## src/rtl/c432_key_loader_pkg.sv

```systemverilog
// Shared definitions for the c432 key loader: default widths, FSM state type
// and the folded-XOR checksum used to validate a received key frame.
package c432_key_pkg;

  localparam int KEY_W_DEF    = 12;
  localparam int CHK_W_DEF    = 4;
  localparam int MAX_FAIL_DEF = 3;

  typedef enum logic [1:0] {
    ST_IDLE    = 2'd0,
    ST_SHIFT   = 2'd1,
    ST_CHECK   = 2'd2,
    ST_LOCKOUT = 2'd3
  } state_e;

  // XOR of every CHK_W-wide slice of the key.
  function automatic logic [CHK_W_DEF-1:0] chk_fold(input logic [KEY_W_DEF-1:0] k);
    logic [CHK_W_DEF-1:0] acc;
    acc = '0;
    for (int i = 0; i < KEY_W_DEF / CHK_W_DEF; i++) begin
      acc = acc ^ k[i*CHK_W_DEF +: CHK_W_DEF];
    end
    return acc;
  endfunction

endpackage

```

## src/rtl/c432_key_loader_if.sv

```systemverilog
// Serial key-delivery handshake between the tester/secure memory (master)
// and the key loader (slave).
interface c432_key_loader_if;
    logic load_start;
    logic sdi_valid;
    logic sdi_bit;
    logic sdi_ready;

    modport master (output load_start, output sdi_valid, output sdi_bit, input sdi_ready);
    modport slave  (input load_start, input sdi_valid, input sdi_bit, output sdi_ready);
endinterface

```

## src/rtl/c432_key_loader_shreg.sv

```systemverilog
// Serial-in shift register with accepted-bit counter for one key+checksum frame.
module c432_key_shreg #(
    parameter int WIDTH = 16
) (
    input  logic             clk,
    input  logic             rst_n,
    input  logic             clear,
    input  logic             shift_en,
    input  logic             bit_in,
    output logic [WIDTH-1:0] data,
    output logic             frame_full
);
    localparam int CNT_W = $clog2(WIDTH + 1);

    logic [WIDTH-1:0] data_q, data_d;
    logic [CNT_W-1:0] cnt_q, cnt_d;

    always_comb begin
        data_d = data_q;
        cnt_d  = cnt_q;
        // A restart wins over a bit arriving in the same cycle, dropping that bit.
        if (clear) begin
            data_d = '0;
            cnt_d  = '0;
        end else if (shift_en) begin
            data_d = {data_q[WIDTH-2:0], bit_in};
            cnt_d  = cnt_q + CNT_W'(1);
        end
    end

    always_ff @(posedge clk or negedge rst_n) begin
        if (!rst_n) begin
            data_q <= '0;
            cnt_q  <= '0;
        end else begin
            data_q <= data_d;
            cnt_q  <= cnt_d;
        end
    end

    // High in the cycle whose accepted bit completes the frame.
    assign frame_full = shift_en && !clear && (cnt_q == CNT_W'(WIDTH - 1));
    assign data       = data_q;

endmodule

```

## src/rtl/c432_key_loader.sv

```systemverilog
// Key loader for the locked c432 core: collects a serial key frame, verifies its
// folded-XOR checksum and applies the key atomically; repeated bad frames lock it out.
module c432_key_loader
    import c432_key_pkg::*;
#(
    parameter int KEY_W    = KEY_W_DEF,
    parameter int CHK_W    = CHK_W_DEF,
    parameter int MAX_FAIL = MAX_FAIL_DEF
) (
    input  logic                clk,
    input  logic                rst_n,
    c432_key_loader_if.slave    bus,
    output logic [KEY_W-1:0]    key,
    output logic                key_valid,
    output logic                load_done,
    output logic                load_err,
    output logic                locked_out
);
    localparam int FRAME_W = KEY_W + CHK_W;

    state_e           state_q, state_d;
    logic [KEY_W-1:0] key_q, key_d;
    logic             key_valid_q, key_valid_d;
    logic             load_done_q, load_done_d;
    logic             load_err_q, load_err_d;
    logic             locked_out_q, locked_out_d;
    logic [3:0]       fail_cnt_q, fail_cnt_d, fail_inc;

    logic [FRAME_W-1:0] frame;
    logic               frame_full, accept, clear, chk_ok, sdi_ready;

    assign sdi_ready = (state_q == ST_SHIFT);
    assign accept    = bus.sdi_valid && sdi_ready;
    assign clear     = bus.load_start && ((state_q == ST_IDLE) || (state_q == ST_SHIFT));

    c432_key_shreg #(.WIDTH(FRAME_W)) u_shreg (
        .clk        (clk),
        .rst_n      (rst_n),
        .clear      (clear),
        .shift_en   (accept),
        .bit_in     (bus.sdi_bit),
        .data       (frame),
        .frame_full (frame_full)
    );

    assign chk_ok   = (chk_fold(frame[FRAME_W-1:CHK_W]) == frame[CHK_W-1:0]);
    assign fail_inc = (fail_cnt_q >= 4'(MAX_FAIL)) ? fail_cnt_q : fail_cnt_q + 4'd1;

    always_comb begin
        state_d      = state_q;
        key_d        = key_q;
        key_valid_d  = key_valid_q;
        load_done_d  = 1'b0;
        load_err_d   = 1'b0;
        locked_out_d = locked_out_q;
        fail_cnt_d   = fail_cnt_q;
        unique case (state_q)
            ST_IDLE: begin
                if (bus.load_start) state_d = ST_SHIFT;
            end
            ST_SHIFT: begin
                if (!bus.load_start && frame_full) state_d = ST_CHECK;
            end
            ST_CHECK: begin
                if (chk_ok) begin
                    key_d       = frame[FRAME_W-1:CHK_W];
                    key_valid_d = 1'b1;
                    load_done_d = 1'b1;
                    fail_cnt_d  = '0;
                    state_d     = ST_IDLE;
                end else begin
                    load_err_d = 1'b1;
                    fail_cnt_d = fail_inc;
                    // Lockout blanks the key bus so the core never runs with a stale key.
                    if (fail_inc == 4'(MAX_FAIL)) begin
                        key_d        = '0;
                        key_valid_d  = 1'b0;
                        locked_out_d = 1'b1;
                        state_d      = ST_LOCKOUT;
                    end else begin
                        state_d = ST_IDLE;
                    end
                end
            end
            ST_LOCKOUT: begin
                state_d = ST_LOCKOUT;
            end
            default: state_d = ST_IDLE;
        endcase
    end

    always_ff @(posedge clk or negedge rst_n) begin
        if (!rst_n) begin
            state_q      <= ST_IDLE;
            key_q        <= '0;
            key_valid_q  <= 1'b0;
            load_done_q  <= 1'b0;
            load_err_q   <= 1'b0;
            locked_out_q <= 1'b0;
            fail_cnt_q   <= '0;
        end else begin
            state_q      <= state_d;
            key_q        <= key_d;
            key_valid_q  <= key_valid_d;
            load_done_q  <= load_done_d;
            load_err_q   <= load_err_d;
            locked_out_q <= locked_out_d;
            fail_cnt_q   <= fail_cnt_d;
        end
    end

    assign bus.sdi_ready = sdi_ready;
    assign key           = key_q;
    assign key_valid     = key_valid_q;
    assign load_done     = load_done_q;
    assign load_err      = load_err_q;
    assign locked_out    = locked_out_q;

endmodule

```

## src/flat_wrapper.sv

```systemverilog
// flat-port wrapper written by rule: the top's interface ports become plain ports
module c432_key_loader_flat import c432_key_pkg::*;
#(
    parameter int KEY_W    = KEY_W_DEF,
    parameter int CHK_W    = CHK_W_DEF,
    parameter int MAX_FAIL = MAX_FAIL_DEF
)
  (clk, rst_n, key, key_valid, load_done, load_err, locked_out, bus_load_start, bus_sdi_valid, bus_sdi_bit, bus_sdi_ready);
  c432_key_loader_if bus_i ();
  input  logic clk;
  input  logic rst_n;
  output logic [KEY_W-1:0] key;
  output logic key_valid;
  output logic load_done;
  output logic load_err;
  output logic locked_out;
  input wire logic [$bits(bus_i.load_start)-1:0] bus_load_start;
  input wire logic [$bits(bus_i.sdi_valid)-1:0] bus_sdi_valid;
  input wire logic [$bits(bus_i.sdi_bit)-1:0] bus_sdi_bit;
  output wire logic [$bits(bus_i.sdi_ready)-1:0] bus_sdi_ready;
  assign bus_i.load_start = bus_load_start;
  assign bus_i.sdi_valid = bus_sdi_valid;
  assign bus_i.sdi_bit = bus_sdi_bit;
  assign bus_sdi_ready = bus_i.sdi_ready;
  c432_key_loader #(.KEY_W(KEY_W), .CHK_W(CHK_W), .MAX_FAIL(MAX_FAIL)) u_core (.clk(clk), .rst_n(rst_n), .bus(bus_i), .key(key), .key_valid(key_valid), .load_done(load_done), .load_err(load_err), .locked_out(locked_out));
endmodule
```

## config.mk

```make
export PLATFORM = asap7
export DESIGN_NAME = c432_key_loader_flat
export DESIGN_NICKNAME = d
export VERILOG_FILES = /design/src/rtl/c432_key_loader_pkg.sv /design/src/rtl/c432_key_loader_if.sv /design/src/rtl/c432_key_loader_shreg.sv /design/src/rtl/c432_key_loader.sv /design/src/flat_wrapper.sv
export SDC_FILE = /design/constraint.sdc
export NUM_CORES = 1
export LEC_CHECK = 0
export CORE_MARGIN = 2
export CORE_UTILIZATION = 55
export CORNER = BC
export DETAILED_ROUTE_END_ITERATION = 8
export DONT_BUFFER_PORTS = 1
export GPL_TIMING_DRIVEN = 0
export PLACE_DENSITY = 0.76
export REMOVE_ABC_BUFFERS = 1
export SLEW_MARGIN = 15
export SYNTH_ARGS = -nofsm -noshare
export SYNTH_HDL_FRONTEND = slang
export SYNTH_SLANG_ARGS = --single-unit
```

## constraint.sdc

```tcl
# times in ps, capacitances in fF
create_clock -name clk -period 200 [get_ports clk]
set_clock_uncertainty 20 [all_clocks]
set_input_delay 50 -clock clk [delete_from_list [all_inputs] [get_ports clk]]
set_output_delay 50 -clock clk [all_outputs]
set_load 2 [all_outputs]
```

## asap7_excerpts/config.mk

```make
# From asap7/config.mk (excerpt)
# A value set with ?= is a default, which the design's own settings replace.
export DONT_USE_CELLS          = *x1p*_ASAP7* *xp*_ASAP7*
export DONT_USE_CELLS          += SDF* ICG*
export PLACE_DENSITY ?= 0.60
export MIN_ROUTING_LAYER       ?= M2
export MIN_CLK_ROUTING_LAYER   ?= M4
export MAX_ROUTING_LAYER       ?= M7
```

## asap7_excerpts/tech.lef

```lef
# From asap7/lef/asap7_tech_1x_201209.lef (excerpt)
LAYER M2
  TYPE ROUTING ;
  DIRECTION HORIZONTAL ;
  WIDTH 0.018 ;
  PITCH 0.045 0.036 ;
END M2
LAYER M3
  TYPE ROUTING ;
  DIRECTION VERTICAL ;
  PITCH 0.036 ;
  WIDTH 0.018 ;
END M3
LAYER M4
  TYPE ROUTING ;
  DIRECTION HORIZONTAL ;
  PITCH 0.048 ;
  WIDTH 0.024 ;
END M4
LAYER M5
  TYPE ROUTING ;
  DIRECTION VERTICAL ;
  PITCH 0.048 ;
  WIDTH 0.024 ;
END M5
LAYER M6
  TYPE ROUTING ;
  DIRECTION HORIZONTAL ;
  PITCH 0.064 ;
  WIDTH 0.032 ;
END M6
LAYER M7
  TYPE ROUTING ;
  DIRECTION VERTICAL ;
  PITCH 0.064 ;
  WIDTH 0.032 ;
  TYPE ROUTING ;
  DIRECTION VERTICAL ;
END M7
# From asap7/lef/asap7sc7p5t_28_R_1x_220121a.lef (excerpt)
SITE asap7sc7p5t
  CLASS CORE ;
  SIZE 0.054 BY 0.270 ;
END asap7sc7p5t
```

## asap7_excerpts/setRC.tcl

```tcl
# From asap7/setRC.tcl (excerpt)
# kohm/um and fF/um, for estimates until the routed wires are extracted.
set_layer_rc -layer M2 -resistance 4.62311E-02 -capacitance 1.84542E-01
set_layer_rc -layer M3 -resistance 3.63251E-02 -capacitance 1.53955E-01
set_layer_rc -layer M4 -resistance 2.03083E-02 -capacitance 1.89434E-01
set_layer_rc -layer M5 -resistance 1.93005E-02 -capacitance 1.71593E-01
set_layer_rc -layer M6 -resistance 1.18619E-02 -capacitance 1.76146E-01
set_layer_rc -layer M7 -resistance 1.25311E-02 -capacitance 1.47030E-01
set_wire_rc -signal -resistance 3.23151E-02 -capacitance 1.73323E-01
set_wire_rc -clock -resistance 5.13971E-02 -capacitance 1.44549E-01
```

## asap7_excerpts/cells.lib

```liberty
/* An excerpt, not the whole library; the values are those that the flow read. It holds, for a
   selection of cell families, the type with the most instances after synthesis of run 1. It also
   covers part of the worst setup path after synthesis of run 1. Some of that path's arcs have their
   delay table, in full. Further tables are examples, with their first few index points only. All
   files have the units and conditions of the first. Everything else is left out. */
/* asap7/lib/NLDM/asap7sc7p5t_AO_RVT_FF_nldm_211120.lib.gz */
library (asap7sc7p5t_AO_RVT_FF_nldm_211120) {
  delay_model : table_lookup;
  capacitive_load_unit (1,ff);
  leakage_power_unit : "1pW";
  time_unit : "1ps";
  voltage_unit : "1V";
  input_threshold_pct_fall : 50;
  input_threshold_pct_rise : 50;
  nom_temperature : 0;
  nom_voltage : 0.77;
  output_threshold_pct_fall : 50;
  output_threshold_pct_rise : 50;
  slew_lower_threshold_pct_fall : 10;
  slew_lower_threshold_pct_rise : 10;
  slew_upper_threshold_pct_fall : 90;
  slew_upper_threshold_pct_rise : 90;
  operating_conditions (PVT_0P77V_0C) {
    process : 1;
    temperature : 0;
    voltage : 0.77;
  }
  cell (AOI21x1_ASAP7_75t_R) {
    area : 0.11664;
    leakage_power () {
      value : 80.7926;
    }
    pin (Y) {
      direction : output;
      function : "(!A1 * !B) + (!A2 * !B)";
      max_capacitance : 23.04;
    }
    pin (A1) {
      direction : input;
      capacitance : 1.23979;
    }
    pin (A2) {
      direction : input;
      capacitance : 1.08977;
    }
    pin (B) {
      direction : input;
      capacitance : 1.24162;
    }
  }
}
/* asap7/lib/NLDM/asap7sc7p5t_INVBUF_RVT_FF_nldm_220122.lib.gz */
library (asap7sc7p5t_INVBUF_RVT_FF_nldm_211120) {
  cell (INVx1_ASAP7_75t_R) {
    area : 0.04374;
    leakage_power () {
      value : 32.6162;
    }
    pin (Y) {
      direction : output;
      function : "!A";
      max_capacitance : 46.08;
    }
    pin (A) {
      direction : input;
      capacitance : 0.683716;
    }
  }
}
/* asap7/lib/NLDM/asap7sc7p5t_OA_RVT_FF_nldm_211120.lib.gz */
library (asap7sc7p5t_OA_RVT_FF_nldm_211120) {
  cell (OAI22x1_ASAP7_75t_R) {
    area : 0.1458;
    leakage_power () {
      value : 120.078;
    }
    pin (Y) {
      direction : output;
      function : "(!A1 * !A2) + (!B1 * !B2)";
      max_capacitance : 46.08;
    }
    pin (A1) {
      direction : input;
      capacitance : 1.19764;
    }
    pin (A2) {
      direction : input;
      capacitance : 1.33519;
    }
    pin (B1) {
      direction : input;
      capacitance : 1.10439;
    }
    pin (B2) {
      direction : input;
      capacitance : 1.24926;
    }
  }
}
/* asap7/lib/NLDM/asap7sc7p5t_SIMPLE_RVT_FF_nldm_211120.lib.gz */
library (asap7sc7p5t_SIMPLE_RVT_FF_nldm_250407) {
  lu_table_template (delay_template_7x7) {
    variable_1 : input_net_transition;
    variable_2 : total_output_net_capacitance;
  }
  cell (XNOR2x2_ASAP7_75t_R) {
    area : 0.16038;
    pin (Y) {
      direction : output;
      function : "(A * B) + (!A * !B)";
      max_capacitance : 92.16;
      timing () {
        related_pin : "A";
        timing_sense : non_unate;
        timing_type : combinational;
        cell_rise (delay_template_7x7) {
          index_1 ("5, 10, 20, 40, 80, 160, 320");
          index_2 ("1.44, 2.88, 5.76, 11.52, 23.04, 46.08, 92.16");
          values ( \
            "20.7353, 23.0027, 27.0735, 34.8093, 50.057, 80.4482, 141.163", \
            "21.8907, 24.1635, 28.2302, 35.9698, 51.2082, 81.6053, 142.325", \
            "23.9129, 26.1828, 30.26, 37.9975, 53.2424, 83.6396, 144.36", \
            "26.8231, 29.0927, 33.1683, 40.911, 56.1569, 86.5518, 147.274", \
            "31.0096, 33.2846, 37.3655, 45.1078, 60.3724, 90.7595, 151.457", \
            "37.1066, 39.3993, 43.4907, 51.2607, 66.5124, 96.9251, 157.647", \
            "45.9423, 48.2674, 52.3752, 60.1464, 75.4276, 105.762, 166.506" \
          );
        }
      }
    }
    pin (A) {
      direction : input;
      capacitance : 1.08224;
    }
    pin (B) {
      direction : input;
      capacitance : 1.01434;
    }
  }
}
/* asap7/lib/NLDM/asap7sc7p5t_SEQ_RVT_FF_nldm_220123.lib */
library (asap7sc7p5t_SEQ_RVT_FF_nldm_220123) {
  lu_table_template (delay_template_7x7) {
    variable_1 : input_net_transition;
    variable_2 : total_output_net_capacitance;
  }
  power_lut_template (passive_power_template_7x1) {
    variable_1 : input_transition_time;
  }
  cell (DFFASRHQNx1_ASAP7_75t_R) {
    area : 0.37908;
    leakage_power () {
      value : 190.671;
    }
    pin (QN) {
      direction : output;
      function : "IQN";
      max_capacitance : 46.08;
      timing () {
        related_pin : "CLK";
        timing_sense : non_unate;
        timing_type : rising_edge;
        cell_rise (delay_template_7x7) {
          index_1 ("5, 10, 20, 40, 80, 160, 320");
          index_2 ("0.72, 1.44, 2.88, 5.76, 11.52, 23.04, 46.08");
          values ( \
            "36.9439, 40.4758, 46.3054, 55.9834, 72.4464, 103.23, 163.707", \
            "38.459, 42.001, 47.8334, 57.5094, 74.0094, 104.727, 165.441", \
            "41.1668, 44.7092, 50.5411, 60.2201, 76.7139, 107.432, 168.159", \
            "45.1073, 48.6359, 54.4694, 64.1477, 80.6348, 111.372, 172.001", \
            "50.24, 53.786, 59.6159, 69.2883, 85.7843, 116.456, 177.253", \
            "56.9003, 60.432, 66.263, 75.9417, 92.3965, 123.158, 183.723", \
            "64.9872, 68.507, 74.3301, 83.9773, 100.474, 131.281, 191.669" \
          );
        }
      }
    }
    pin (CLK) {
      direction : input;
      capacitance : 0.503152;
      internal_power () {
        when : "(!D * !RESETN * !SETN * !QN)";
        rise_power (passive_power_template_7x1) {
          index_1 ("5, 10, 20");
          values ( \
            "0.3345, 0.32966, 0.324972" \
          );
        }
      }
    }
    pin (D) {
      direction : input;
      capacitance : 0.623429;
    }
    pin (RESETN) {
      direction : input;
      capacitance : 0.802909;
    }
    pin (SETN) {
      direction : input;
      capacitance : 1.16446;
    }
    ff (IQN,IQNN) {
      clear : "!SETN";
      clocked_on : "CLK";
      next_state : "!D";
      preset : "!RESETN";
    }
  }
}
```

# Yosys cells after proc, flatten, opt, wreduce, memory -nomap -nowiden
# Cells that the tools add are included.
dict set report totals {
  register_bits 43
  out_inout_bits 17
}
dict set report classes {
  add_sub_neg 2
  magnitude_cmp 1
  eq_ne 8
  mux 19
  bitwise 3
  n_reduce_logical 14
}
# operator count
set ops {}
lappend ops {{$mux W16} 2}
lappend ops {{$mux W12} 2}
lappend ops {{$mux W5} 2}
lappend ops {{$mux W2} 4}
lappend ops {{$mux W4} 2}
lappend ops {{$pmux W2 S4} 1}
lappend ops {{$xor A4 B4 Y4} 2}
lappend ops {{$mux W1} 6}
lappend ops {{$add A5 B1 Y5 const B} 1}
lappend ops {{$eq A5 B4 Y1 const B} 1}
lappend ops {{$logic_and A1 B1 Y1} 5}
lappend ops {{$add A4 B1 Y4 const B} 1}
lappend ops {{$eq A2 B2 Y1 const B} 2}
lappend ops {{$eq A4 B2 Y1 const B} 1}
lappend ops {{$eq A4 B4 Y1} 1}
lappend ops {{$ge A4 B2 Y1 const B} 1}
lappend ops {{$ne A2 B2 Y1 const B} 2}
lappend ops {{$reduce_and A2 Y1} 2}
lappend ops {{$reduce_bool A2 Y1} 2}
lappend ops {{$reduce_and A3 Y1} 1}
lappend ops {{$eq A2 B1 Y1 const B} 1}
lappend ops {{$logic_not A1 Y1} 2}
lappend ops {{$logic_not A2 Y1} 1}
lappend ops {{$logic_or A1 B1 Y1} 1}
lappend ops {{$not A1 Y1} 1}

# Longest topological paths before layout
# Gate-level depths: netlist of run 1.
dict set report logic_depth {
  word_depth 9
  mapped_depth 7
}

# Hierarchy
# Synthesis of run 1 repeated with hierarchy kept, for this count alone.
dict set report unflattened {
  hier_cells 205
  area_unflattened_um2 31.274
}
# mod n_inst cells_per_inst area_each_um2 seq_area_each_um2
set by_module_without_submodules {}
lappend by_module_without_submodules {c432_key_loader 1 109 16.563 8.340}
lappend by_module_without_submodules {c432_key_shreg 1 96 14.711 7.961}

# Least setup slack after synthesis of run 1
# OpenSTA, ideal clock, no wires.
dict set report synth_path {
  path_type {reg2reg}
  start {register u_core.u_shreg.data_q[13], in the netlist u_core.u_shreg.data[13]}
  end {register u_core.key_q[3], in the netlist u_core.key[3]}
  setup_time_ps 15.2
  arrival_ps 177.6
  path_slack_ps -12.8
  stages_incl_launch_ff 7
  n_path_buf 1
  path_cell_list {DFFASRHQNx1 XNOR2x2 XNOR2x2 AND5x2 BUFx3 AOI21x1 AOI21x1}
}
dict set report synth_via {
  elab_chain_len 4
}
# item line_no
set synth_lines {}
lappend synth_lines {{start, declared} c432_key_loader_shreg.sv:15} ;# logic [WIDTH-1:0] data_q, data_d;
lappend synth_lines {{start signal, assigned} c432_key_loader_shreg.sv:36} ;# data_q <= data_d;
lappend synth_lines {{$xor A4 B4 Y4 *} c432_key_loader_pkg.sv:21} ;# acc = acc ^ k[i*CHK_W_DEF +: CHK_W_DEF];
lappend synth_lines {{$eq A4 B4 Y1 *} c432_key_loader.sv:46} ;# assign chk_ok = (chk_fold(frame[FRAME_W-1:CHK_W]) == frame[CHK_W-1:0]);
lappend synth_lines {{$reduce_bool A2 Y1 (no line)} -}
lappend synth_lines {{$reduce_and A2 Y1 (no line)} -}
lappend synth_lines {{end signal, assigned} c432_key_loader.sv:103} ;# key_q <= key_d;
lappend synth_lines {{end, declared} c432_key_loader.sv:22} ;# logic [KEY_W-1:0] key_q, key_d;
# Every way passes the cells marked *; elsewhere a longest branch is shown, timed or not.
# A chain may end at the register's enable or synchronous reset.

# Worst setup path in the final report of run 1
dict set report layout_path {
  start {register u_core.u_shreg.data_q[5], in the netlist u_core.u_shreg.data[5]}
  end {register u_core.key_q[4], in the netlist u_core.key[4]}
}
dict set report layout_via {
  elab_chain_len 5
}
# item line_no
set layout_lines {}
lappend layout_lines {{$xor A4 B4 Y4 * (2 in a row)} c432_key_loader_pkg.sv:21}
lappend layout_lines {{$eq A4 B4 Y1 *} c432_key_loader.sv:46}
lappend layout_lines {{$reduce_bool A2 Y1 (no line)} -}
lappend layout_lines {{$reduce_and A2 Y1 (no line)} -}
# Marks and branches as above.

# The excerpt's cells in the synthesized netlist of run 1
# lib_cell count total_area_um2
set synth_cells_by_type {}
lappend synth_cells_by_type {DFFASRHQNx1 43 16.300}
lappend synth_cells_by_type {AOI21x1 27 3.149}
lappend synth_cells_by_type {INVx1 22 0.962}
lappend synth_cells_by_type {OAI22x1 16 2.333}
lappend synth_cells_by_type {XNOR2x2 7 1.123}
lappend synth_cells_by_type {{types not in the excerpt (23)} 55 5.992}
lappend synth_cells_by_type {total 170 29.860}

# Cell delays on the worst setup path before layout of run 1
# OpenSTA, ideal clock, no wires.
dict set report synth_path_start {
  path_type {reg2reg}
  launch_clk_at_ps 0.0
}
# lib_cell pins edge_in_out in_slew_ps fanout output_load_fF cell_delay_ps out_arrival_ps
set synth_arcs {}
lappend synth_arcs {DFFASRHQNx1 {CLK to QN} {rise to rise} 0.0 4 4.73 51.0 51.0}
lappend synth_arcs {XNOR2x2 {A to Y} {rise to fall} 38.0 1 1.08 30.5 81.5}
lappend synth_arcs {XNOR2x2 {A to Y} {fall to rise} 8.2 2 1.66 21.8 103.3}
lappend synth_arcs {AND5x2 {E to Y} {rise to rise} 9.5 2 2.03 30.8 134.1}
lappend synth_arcs {BUFx3 {A to Y} {rise to rise} 13.9 10 10.88 23.4 157.5}
lappend synth_arcs {AOI21x1 {B to Y} {rise to fall} 24.7 1 1.24 10.3 167.9}
lappend synth_arcs {AOI21x1 {B to Y} {fall to rise} 14.1 1 0.62 9.7 177.6}
dict set report synth_path_end {
  arrival_ps 177.6
  required_ps 164.8
  path_slack_ps -12.8
}

==> results of run 1 <==
[state kept, by name (all words and copies together), names as in the netlist]
name,count
u_core.locked_out,1
u_core.load_err,1
u_core.fail_cnt_q,4
u_core.key_valid,1
u_core.state_q,2
u_core.u_shreg.data,16
u_core.load_done,1
u_core.u_shreg.cnt_q,5
u_core.key,12
[routing by layer]
| layer | vias up | wire (um) |
|---|---|---|
| M1 | 697 | - |
| M2 | 1064 | 185 |
| M3 | 132 | 296 |
| M4 | 16 | 69 |
| M5 | 0 | 16 |
| M6 | 0 | 0 |
| M7 | - | 0 |
[logic make-up (layout without fill, tap and decap cells)]
logic type | Yosys count | after routing | share of synthesized area
other cells | 1 | 43 | 0.00146
compound gates | 54 | 54 | 0.223
buf+inv | 31 | 72 | 0.0659
simple gates | 27 | 30 | 0.0879
flops | 43 | 43 | 0.546
xor+xnor | 14 | 14 | 0.0757
[worst min-delay path, delay by kind of cell]
kind / cells / cell delay [ps]
compound gates: 2 / 16
buf+inv: 1 / 13
[synth_stat cells (2+ instances only)]
| master | instances |
|---|---|
| AND4x1 | 2 |
| OAI22x1 | 16 |
| DFFASRHQNx1 | 43 |
| INVx1 | 22 |
| OR2x2 | 3 |
| NAND2x1 | 4 |
| NOR2x1 | 6 |
| AND2x2 | 4 |
| BUFx3 | 4 |
| OA21x2 | 5 |
| OAI21x1 | 4 |
| XNOR2x2 | 7 |
| XOR2x2 | 6 |
| OR3x1 | 4 |
| AOI21x1 | 27 |
[worst paths after layout]
| path | startpoint | end | slack (ps) | depth (start not counted) |
|---|---|---|---|---|
| max in group asynchronous | rst_n | u_core.u_shreg.cnt_q[3]$_DFFE_PN0P_ | 117 | 1 |
| worst max-delay path | u_core.u_shreg.data[5]$_DFFE_PN0P_ | u_core.key[4]$_DFFE_PN0P_ | -10 | 6 |
| worst min-delay path | bus_load_start | u_core.state_q[1]$_DFFE_PN0P_ | 5 | 3 |
| worst min register to register | u_core.u_shreg.cnt_q[4]$_DFFE_PN0P_ | u_core.u_shreg.cnt_q[4]$_DFFE_PN0P_ | 20 | 1 |
| min in group asynchronous | rst_n | u_core.fail_cnt_q[3]$_DFFE_PN0P_ | 10 | 1 |
| worst max register to register | u_core.u_shreg.data[5]$_DFFE_PN0P_ | u_core.key[4]$_DFFE_PN0P_ | -10 | 6 |
[report_power, final]
part           switching, mW  total, mW  internal (mW)  leakage, nW
combinational          0.105      0.186         0.0812         14.9
sequential            0.0203      0.258          0.238         4.38
clock                  0.105      0.182         0.0775        0.554
total                  0.230      0.626          0.397         19.8
[timing repair]
item                                    CTS  global route
cloned                                    3             1
pin swaps                                11            11
hold endpoints to repair                 46             0
endpoints found under the setup margin   41            21
hold buffers                              4             0
resized for setup                        11             6
setup buffers                            26            10
[layout make-up]
cell class / instances / area, sq um / share of cell area
Sequential cell: 43 / 16.3 / 0.430
Tie cell: 43 / 1.88 / 0.0496
Inverter: 23 / 1.04 / 0.0273
Clock buffer: 7 / 0.671 / 0.0177
Clock inverter: 1 / 0.0875 / 0.00231
Tap cell: 52 / 1.52 / 0.0400
Multi-Input combinational cell: 98 / 12.5 / 0.329
Timing Repair Buffer: 41 / 3.94 / 0.104
==> impl_metrics.ini, run 1 <==
[yosys]
ys.flop_type = DFFASRHQNx1
synth_seq_cells = 43
ys_seq_area_frac = 0.546
syn_inst = 170
yosys-top-cells-area = DFFASRHQNx1 (55%), AOI21x1 (11%), OAI22x1 (7.8%), XNOR2x2 (3.8%), INVx1 (3.2%)
syn_area_sq_um = 29.9
ys_async_sr_fraction = 1.00
synth.largest_area_cell = DFFASRHQNx1
netlist.area_leader.share = 0.546
synthDistinctLibCells = 28
avgSynthCellArea_sq_um = 0.176
yosysWarnings = 1

[timing]
slew_viol_final = 0
fin_tns_setup_ps = -102
layout_min_cycle_time_ps = 210
fin_crit_sh = 1.05
hold_slack_ps = 5.23
worst_slew_pin_slew_ps = 143
rsz0062_at_grt = yes
fmax_ghz = 4.77
setup_viol = 17
setup_slack_ps = -9.50
finalHoldViolations = 0
maxSlewHeadroom = 0.554

[place]
port_buffers = 0
dp_hpwl_um = 326
pre_cts_ws_ps = -59.3
dp.cells = 256
dpl_cell_area_sq_um = 32.3
gp_congestion = 0.524

[routing]
drt-total-wl_um = 569
dr.first_iter.drc_count = 50
post-route-drc-count = 0
ant_nets = 0
viasPerCell = 6.20
wl_per_cell_um = 1.85
firstDrtPassIters = 4
vias = 1909

[floorplan]
die_x_um = 11.4
core_sq_um = 51.2
io-pin-count = 22
die_h_um = 11.4
num_rows = 26
initial_core_util = 0.583
dieArea_sq_um = 129

[critical_path]
slowest_delay_ps = 49
cp_top_family = XOR/XNOR gates
path_buf_inv = 1
crit_chain = XNOR2x2, XNOR2x2, AND5x2, BUFx6f, AOI21x1, AOI21x1
crit_slowest_cell = DFFASRHQNx1
critPathLaunchType = register
worstPathMaxFanout = 6
crit_type = reg2reg
end_kind = register
cp.required_ps = 207
critPathArrivalTime_ps = 216

[global_routing]
grt_remaining_overflow = 0
grt_max_degree = 44
grt_pass1_vias = 1649
grt_usage = 0.0527
top_usage_layer = M3
gr-usage-m2 = 0.109
use_m4 = 0.0222
grt_pass1_wl_um = 854
grtUsagem3 = 0.111

[cells_and_area]
nFillCells = 230
areaGrowthSynthToFinish_pct = 26.9
n_antenna_cell = 0
fin_cells = 308
final_nets = 260
stdcell_area_sq_um = 37.9
final_core_util = 0.740
final_layout_size_suffix_gt1_frac = 0.332
final_cell_mix = DFFASRHQNx1 (43), TIEHIx1 (43), BUFx3 (30)

[run]
maxCapViolations = 0

[cts]
ctsLongestPathBuffers = 2
cts_buffers = 5
clk_latency_ps = 40
clock_sinks = 43
cts_root_buf = BUFx2
clock_tree.htree_level_count = 2
cts_tree = done
clk_pin_slew_ps = 28

[power_and_ir_drop]
p_leak_nw = 19.8
p_per_area_nw_per_um2 = 16500
p_total_mw = 0.626
peakVddDrop_mv = 4.03

[outcome]
outcome = finished with violations
violations = setup timing

[hold_path]
hold_path.class = in2reg
No activity file was read; power rests on OpenSTA's default activity.
==> run 2: changes to the inputs <==
--- a/config.mk
+++ b/config.mk
@@ -5,13 +5,13 @@
 export SDC_FILE = /design/constraint.sdc
 export NUM_CORES = 1
 export LEC_CHECK = 0
+export BUFFER_PORTS_ARGS = -buffer_cell BUFx4_ASAP7_75t_R
 export CORE_MARGIN = 2
-export CORE_UTILIZATION = 55
+export CORE_UTILIZATION = 53
 export CORNER = BC
 export DETAILED_ROUTE_END_ITERATION = 8
-export DONT_BUFFER_PORTS = 1
 export GPL_TIMING_DRIVEN = 0
-export PLACE_DENSITY = 0.76
+export PLACE_DENSITY = 0.77
 export REMOVE_ABC_BUFFERS = 1
 export SLEW_MARGIN = 15
 export SYNTH_ARGS = -nofsm -noshare
==> run 2 against run 1 <==
Net effect: the flow still finishes with violations (setup timing); worst setup slack got worse by 1.4 ps; sequential power about the same; routed wire length fell by 4.4%; maximum frequency fell by 0.65%; sequential cell count unchanged; cell count rose by 7.1%; cell area is 5.6% higher; critical path depth is the same; critical path type unchanged; critical endpoint is now u_core.key[8]$_DFFE_PN0P_; largest power group unchanged.
==> impl_metrics.ini, run 2 (synthesis results as in run 1) <==
[outcome]
outcome = finished with violations
violations = setup timing

[critical_path]
critPathLaunchType = register
worstPathMaxFanout = 5
cp.required_ps = 206
critPathArrivalTime_ps = 217
end_kind = register
crit_type = reg2reg

[global_routing]
grt_max_degree = 44
grt_pass1_vias = 1806
grt_pass1_wl_um = 914
grt_usage = 0.0519
top_usage_layer = M2
grt_remaining_overflow = 0
use_m4 = 0.0122
gr-usage-m2 = 0.118
grtUsagem3 = 0.106

[cells_and_area]
largest_reg_flops = 16
final_layout_size_suffix_gt1_frac = 0.373
final_nets = 280
areaGrowthSynthToFinish_pct = 34.0
final_cell_mix = DFFASRHQNx1 (43), TIEHIx1 (43), BUFx3 (32)
n_antenna_cell = 0

[timing]
finalHoldViolations = 0
setup_slack_ps = -10.9
rsz0062_at_grt = yes
fin_tns_setup_ps = -115
layout_min_cycle_time_ps = 211
maxSlewHeadroom = 0.756
setup_viol = 16
hold_slack_ps = 4.46
fin_crit_sh = 1.05
fmax_ghz = 4.74
worst_slew_pin_slew_ps = 78.0
slew_viol_final = 0

[floorplan]
io-pin-count = 22
die_x_um = 11.5
core_sq_um = 54.3
dieArea_sq_um = 132
initial_core_util = 0.550
die_h_um = 11.5
num_rows = 27

[power_and_ir_drop]
peakVddDrop_mv = 3.60
power_frac_comb = 0.307
p_leak_nw = 22.3
p_clk_frac = 0.290
p_sw_frac = 0.350
p_switching_mw = 0.224
p_total_mw = 0.641
p_per_area_nw_per_um2 = 16000
p_seq_frac = 0.403
p_int_mw = 0.417

[routing]
firstDrtPassIters = 4
wl_m3_um = 279
vias = 1970
dr.first_iter.drc_count = 69
viasPerCell = 5.97
drt-total-wl_um = 544
wl_m4_um = 46
post-route-drc-count = 0
wl_m2_um = 201
ant_nets = 0
wl_per_cell_um = 1.65

[hold_path]
hold_path.class = in2reg

[place]
dp_hpwl_um = 317
port_buffers = 21
pre_cts_ws_ps = -56.6
gp_congestion = 0.542

[cts]
clk_pin_slew_ps = 28
cts_tree = done
ctsLongestPathBuffers = 2
cts_buffers = 5
cts_root_buf = BUFx2
clk_latency_ps = 40
clock_tree.htree_level_count = 2
clock_sinks = 43

[run]
maxCapViolations = 0
run 2: path summary, 6_finish.rpt:
kind | startpoint | end | slack [ps] | cells past startpoint
min in group asynchronous | rst_n | u_core.key[7]$_DFFE_PN0P_ | 10 | 2
setup reg to reg | u_core.u_shreg.data[14]$_DFFE_PN0P_ | u_core.key[8]$_DFFE_PN0P_ | -11 | 6
max in group asynchronous | rst_n | u_core.u_shreg.cnt_q[4]$_DFFE_PN0P_ | 127 | 2
setup / recovery | u_core.u_shreg.data[14]$_DFFE_PN0P_ | u_core.key[8]$_DFFE_PN0P_ | -11 | 6
hold reg to reg | u_core.u_shreg.cnt_q[4]$_DFFE_PN0P_ | u_core.u_shreg.cnt_q[4]$_DFFE_PN0P_ | 19 | 1
hold / removal | bus_sdi_bit | u_core.u_shreg.data[0]$_DFFE_PN0P_ | 4 | 3
run 2: critical path, stage by stage, from the launching register on:
cell and delay, ps:
DFFASRHQNx1 51, XNOR2x2 28, XNOR2x2 23, AND5x2 35, BUFx6f 18, AOI21x1 9, AOI21x1 10
run 2: timing repair:
| item | 4_1_cts | 5_1_grt |
|---|---|---|
| endpoints found under the setup margin | 40 | 21 |
| setup buffers | 31 | 8 |
| pin swaps | 14 | 8 |
| cloned | 3 | 0 |
| resized for setup | 15 | 3 |
| hold buffers | 0 | 1 |
| hold endpoints to repair | 0 | 5 |
run 2: layout make-up:
type	instances	area (sq um)
multi-input cells	97	12.2
clock buffers	8	0.787
fillers	265	14.3
tie cells	43	1.88
flip-flops and latches	43	16.3
inverters	23	1.02
repair buffers	62	6.23
well taps	54	1.57
run 2: routing by layer:
layer,share of wire,vias to the layer above
M7,0,-
M6,0,0
M5,0.029,0
M4,0.085,22
M3,0.51,105
M2,0.37,1110
M1,-,733
run 2: power groups by stage:
stage / Clock (mW) / Sequential, mW / Combinational (mW)
2_1_floorplan: 0 / 0.266 / 0.123
3_3_place_gp: 0 / 0.267 / 0.168
3_5_place_dp: 0 / 0.268 / 0.169
4_1_cts: 0.186 / 0.258 / 0.192
5_1_grt: 0.198 / 0.260 / 0.207
6_report: 0.186 / 0.258 / 0.197
run 2: per-stage QoR:
step | util | cells | cell area (sq um)
floorplan | - | 204 | 30.7
global placement | 0.634 | 279 | 34.5
detailed placement | 0.634 | 279 | 34.5
CTS | 0.719 | 321 | 39.1
global route | 0.736 | 330 | 40.0
finish | 0.736 | 330 | 40.0
==> run 3: changes to the inputs <==
--- a/config.mk
+++ b/config.mk
@@ -17,3 +17,4 @@
 export SYNTH_ARGS = -nofsm -noshare
 export SYNTH_HDL_FRONTEND = slang
 export SYNTH_SLANG_ARGS = --single-unit
+export TNS_END_PERCENT = 5
==> run 3 against run 2 <==
Net effect: hold slack lost 0.20 ps; sequential share of layout area grew 1.4 points; global-route usage shrank 0.16 points; highest routed layer unchanged; non-clock buffer count shrank 11; the run still ends with setup timing unresolved; critical path type unchanged; critical path depth is the same; cell count shrank 3.3%; maximum frequency shrank 0.16%; die area is the same; worst setup slack lost 0.34 ps; utilization shrank 2.4 points; routed wire length shrank 3.3%; power shrank 1.4%.
==> impl_metrics.ini, run 3 (synthesis results as in run 1) <==
[global_routing]
grt_max_degree = 44
grt_pass1_vias = 1793
grt_remaining_overflow = 0
grt_pass1_wl_um = 885
grt_usage = 0.0504

[critical_path]
regToRegSetupSlack_ps = -11
crit_slowest_cell = DFFASRHQNx1
worst-path-stages = 6
r2r_cells = 6
slowest_delay_ps = 49
critPathLaunchType = register
crit_type = reg2reg
end_kind = register
cp_top_family = XOR/XNOR gates
path_buf_inv = 1
worstPathMaxFanout = 5
crit_chain = XNOR2x2, XNOR2x2, AND5x2, BUFx3, AOI21x1, AOI21x1
timing.rr.start = u_core.u_shreg.data[9]$_DFFE_PN0P_
cp.required_ps = 206
reg2reg_to = u_core.key[3]$_DFFE_PN0P_
critPathArrivalTime_ps = 217

[timing]
setup_viol = 18
fin_crit_sh = 1.06
slew_viol_final = 0
finalHoldViolations = 0
worst_slew_pin_slew_ps = 84.0
fmax_ghz = 4.73
layout_min_cycle_time_ps = 211
setup_slack_ps = -11.2
rsz0062_at_grt = yes
maxSlewHeadroom = 0.738

[hold_path]
hold_depth = 3
hold_end = u_core.u_shreg.data[0]$_DFFE_PN0P_
worstHoldStart = bus_sdi_bit
hold_path.class = in2reg

[place]
dpl_cell_area_sq_um = 34.5
dp.cells = 279
gp_congestion = 0.542
port_buffers = 21
dp_hpwl_um = 317

[power_and_ir_drop]
peakVddDrop_mv = 3.55
p_per_area_nw_per_um2 = 16300
p_leak_nw = 20.3
p_total_mw = 0.632

[cts]
cts_tree = done
clock_tree.htree_level_count = 2
clock_sinks = 43
clk_pin_slew_ps = 27
ctsLongestPathBuffers = 2
clk_latency_ps = 40
cts_root_buf = BUFx2
cts_buffers = 5

[routing]
ant_nets = 0
viasPerCell = 6.09
vias = 1943
drt-total-wl_um = 526
dr.first_iter.drc_count = 66
wl_per_cell_um = 1.65
firstDrtPassIters = 4
post-route-drc-count = 0

[cells_and_area]
final_nets = 269
stdcell_area_sq_um = 38.7
largest_reg_flops = 16
final_core_util = 0.712
final_cell_mix = DFFASRHQNx1 (43), TIEHIx1 (43), AOI21x1 (27)
final_layout_size_suffix_gt1_frac = 0.343
nFillCells = 276
areaGrowthSynthToFinish_pct = 29.6
multi_input_area_sq_um = 12.2
seqCellArea_sq_um = 16.3
fin_cells = 319
n_antenna_cell = 0

[floorplan]
num_rows = 27
io-pin-count = 22
initial_core_util = 0.550
die_x_um = 11.5
dieArea_sq_um = 132
die_h_um = 11.5
core_sq_um = 54.3

[outcome]
violations = setup timing
outcome = finished with violations

[run]
maxCapViolations = 0
run 3: cell types whose count changed in the layout (fill, tap and decap cells not counted), sizes merged:
cell,previous run,this run
BUF,70,59
run 3: timing repair:
action | 4_1_cts | 5_1_grt
cloned | 2 | 1
pin swaps | 10 | 7
setup buffers | 26 | 2
resized for setup | 10 | 3
endpoints found under the setup margin | 40 | 22
hold endpoints to repair | 0 | 3
hold buffers | 0 | 1
run 3: final cells by class:
| class | instances | area share |
|---|---|---|
| flip-flops and latches | 43 | 0.421 |
| multi-input cells | 97 | 0.314 |
| repair buffers | 51 | 0.128 |
| tie cells | 43 | 0.0486 |
| well taps | 54 | 0.0407 |
| inverters | 23 | 0.0264 |
| clock buffers | 8 | 0.0203 |
run 3: how the worst max path moves through the flow:
stage,from,end
after detailed placement,bus_sdi_valid,u_core.state_q[0]$_DFFE_PN0P_
after global routing,u_core.u_shreg.data[9]$_DFFE_PN0P_,u_core.key[1]$_DFFE_PN0P_
after floorplan,u_core.u_shreg.data[13]$_DFFE_PN0P_,u_core.key[0]$_DFFE_PN0P_
after CTS,u_core.state_q[0]$_DFFE_PN0P_,bus_sdi_ready
after global placement,u_core.u_shreg.data[13]$_DFFE_PN0P_,u_core.key[5]$_DFFE_PN0P_
final,u_core.u_shreg.data[9]$_DFFE_PN0P_,u_core.key[3]$_DFFE_PN0P_
run 3: worst min-delay path, stage by stage:
cell and delay, ps:
BUFx4 15, INVx1 6, OAI22x1 6
run 3: through the flow:
stage / hold WS (ps) / worst slack (ps) / setup TNS (ps)
after floorplan: 13.1 / -42.5 / -743
final: 4.26 / -11.2 / -123
after global routing: 2.74 / -15.9 / -207
after global placement: 18.2 / -56.6 / -1294
after detailed placement: 18.6 / -56.6 / -1303
after CTS: 1.58 / -11.7 / -97.6
run 3: power by group:
group          switching (mW)  total, mW  internal, mW
sequential             0.0203      0.258         0.238
clock                   0.100      0.185        0.0851
combinational           0.101      0.188        0.0873
run 3: per-layer routing:
metal | vias up | wire, um | share of wire | track usage
M6 | 0 | 0 | 0 | 0
M4 | 21 | 40 | 0.076 | 0.0122
M5 | 0 | 14 | 0.027 | 0.0149
M2 | 1098 | 198 | 0.38 | 0.117
M7 | - | 0 | 0 | 0
M3 | 113 | 273 | 0.52 | 0.100
M1 | 711 | - | - | -
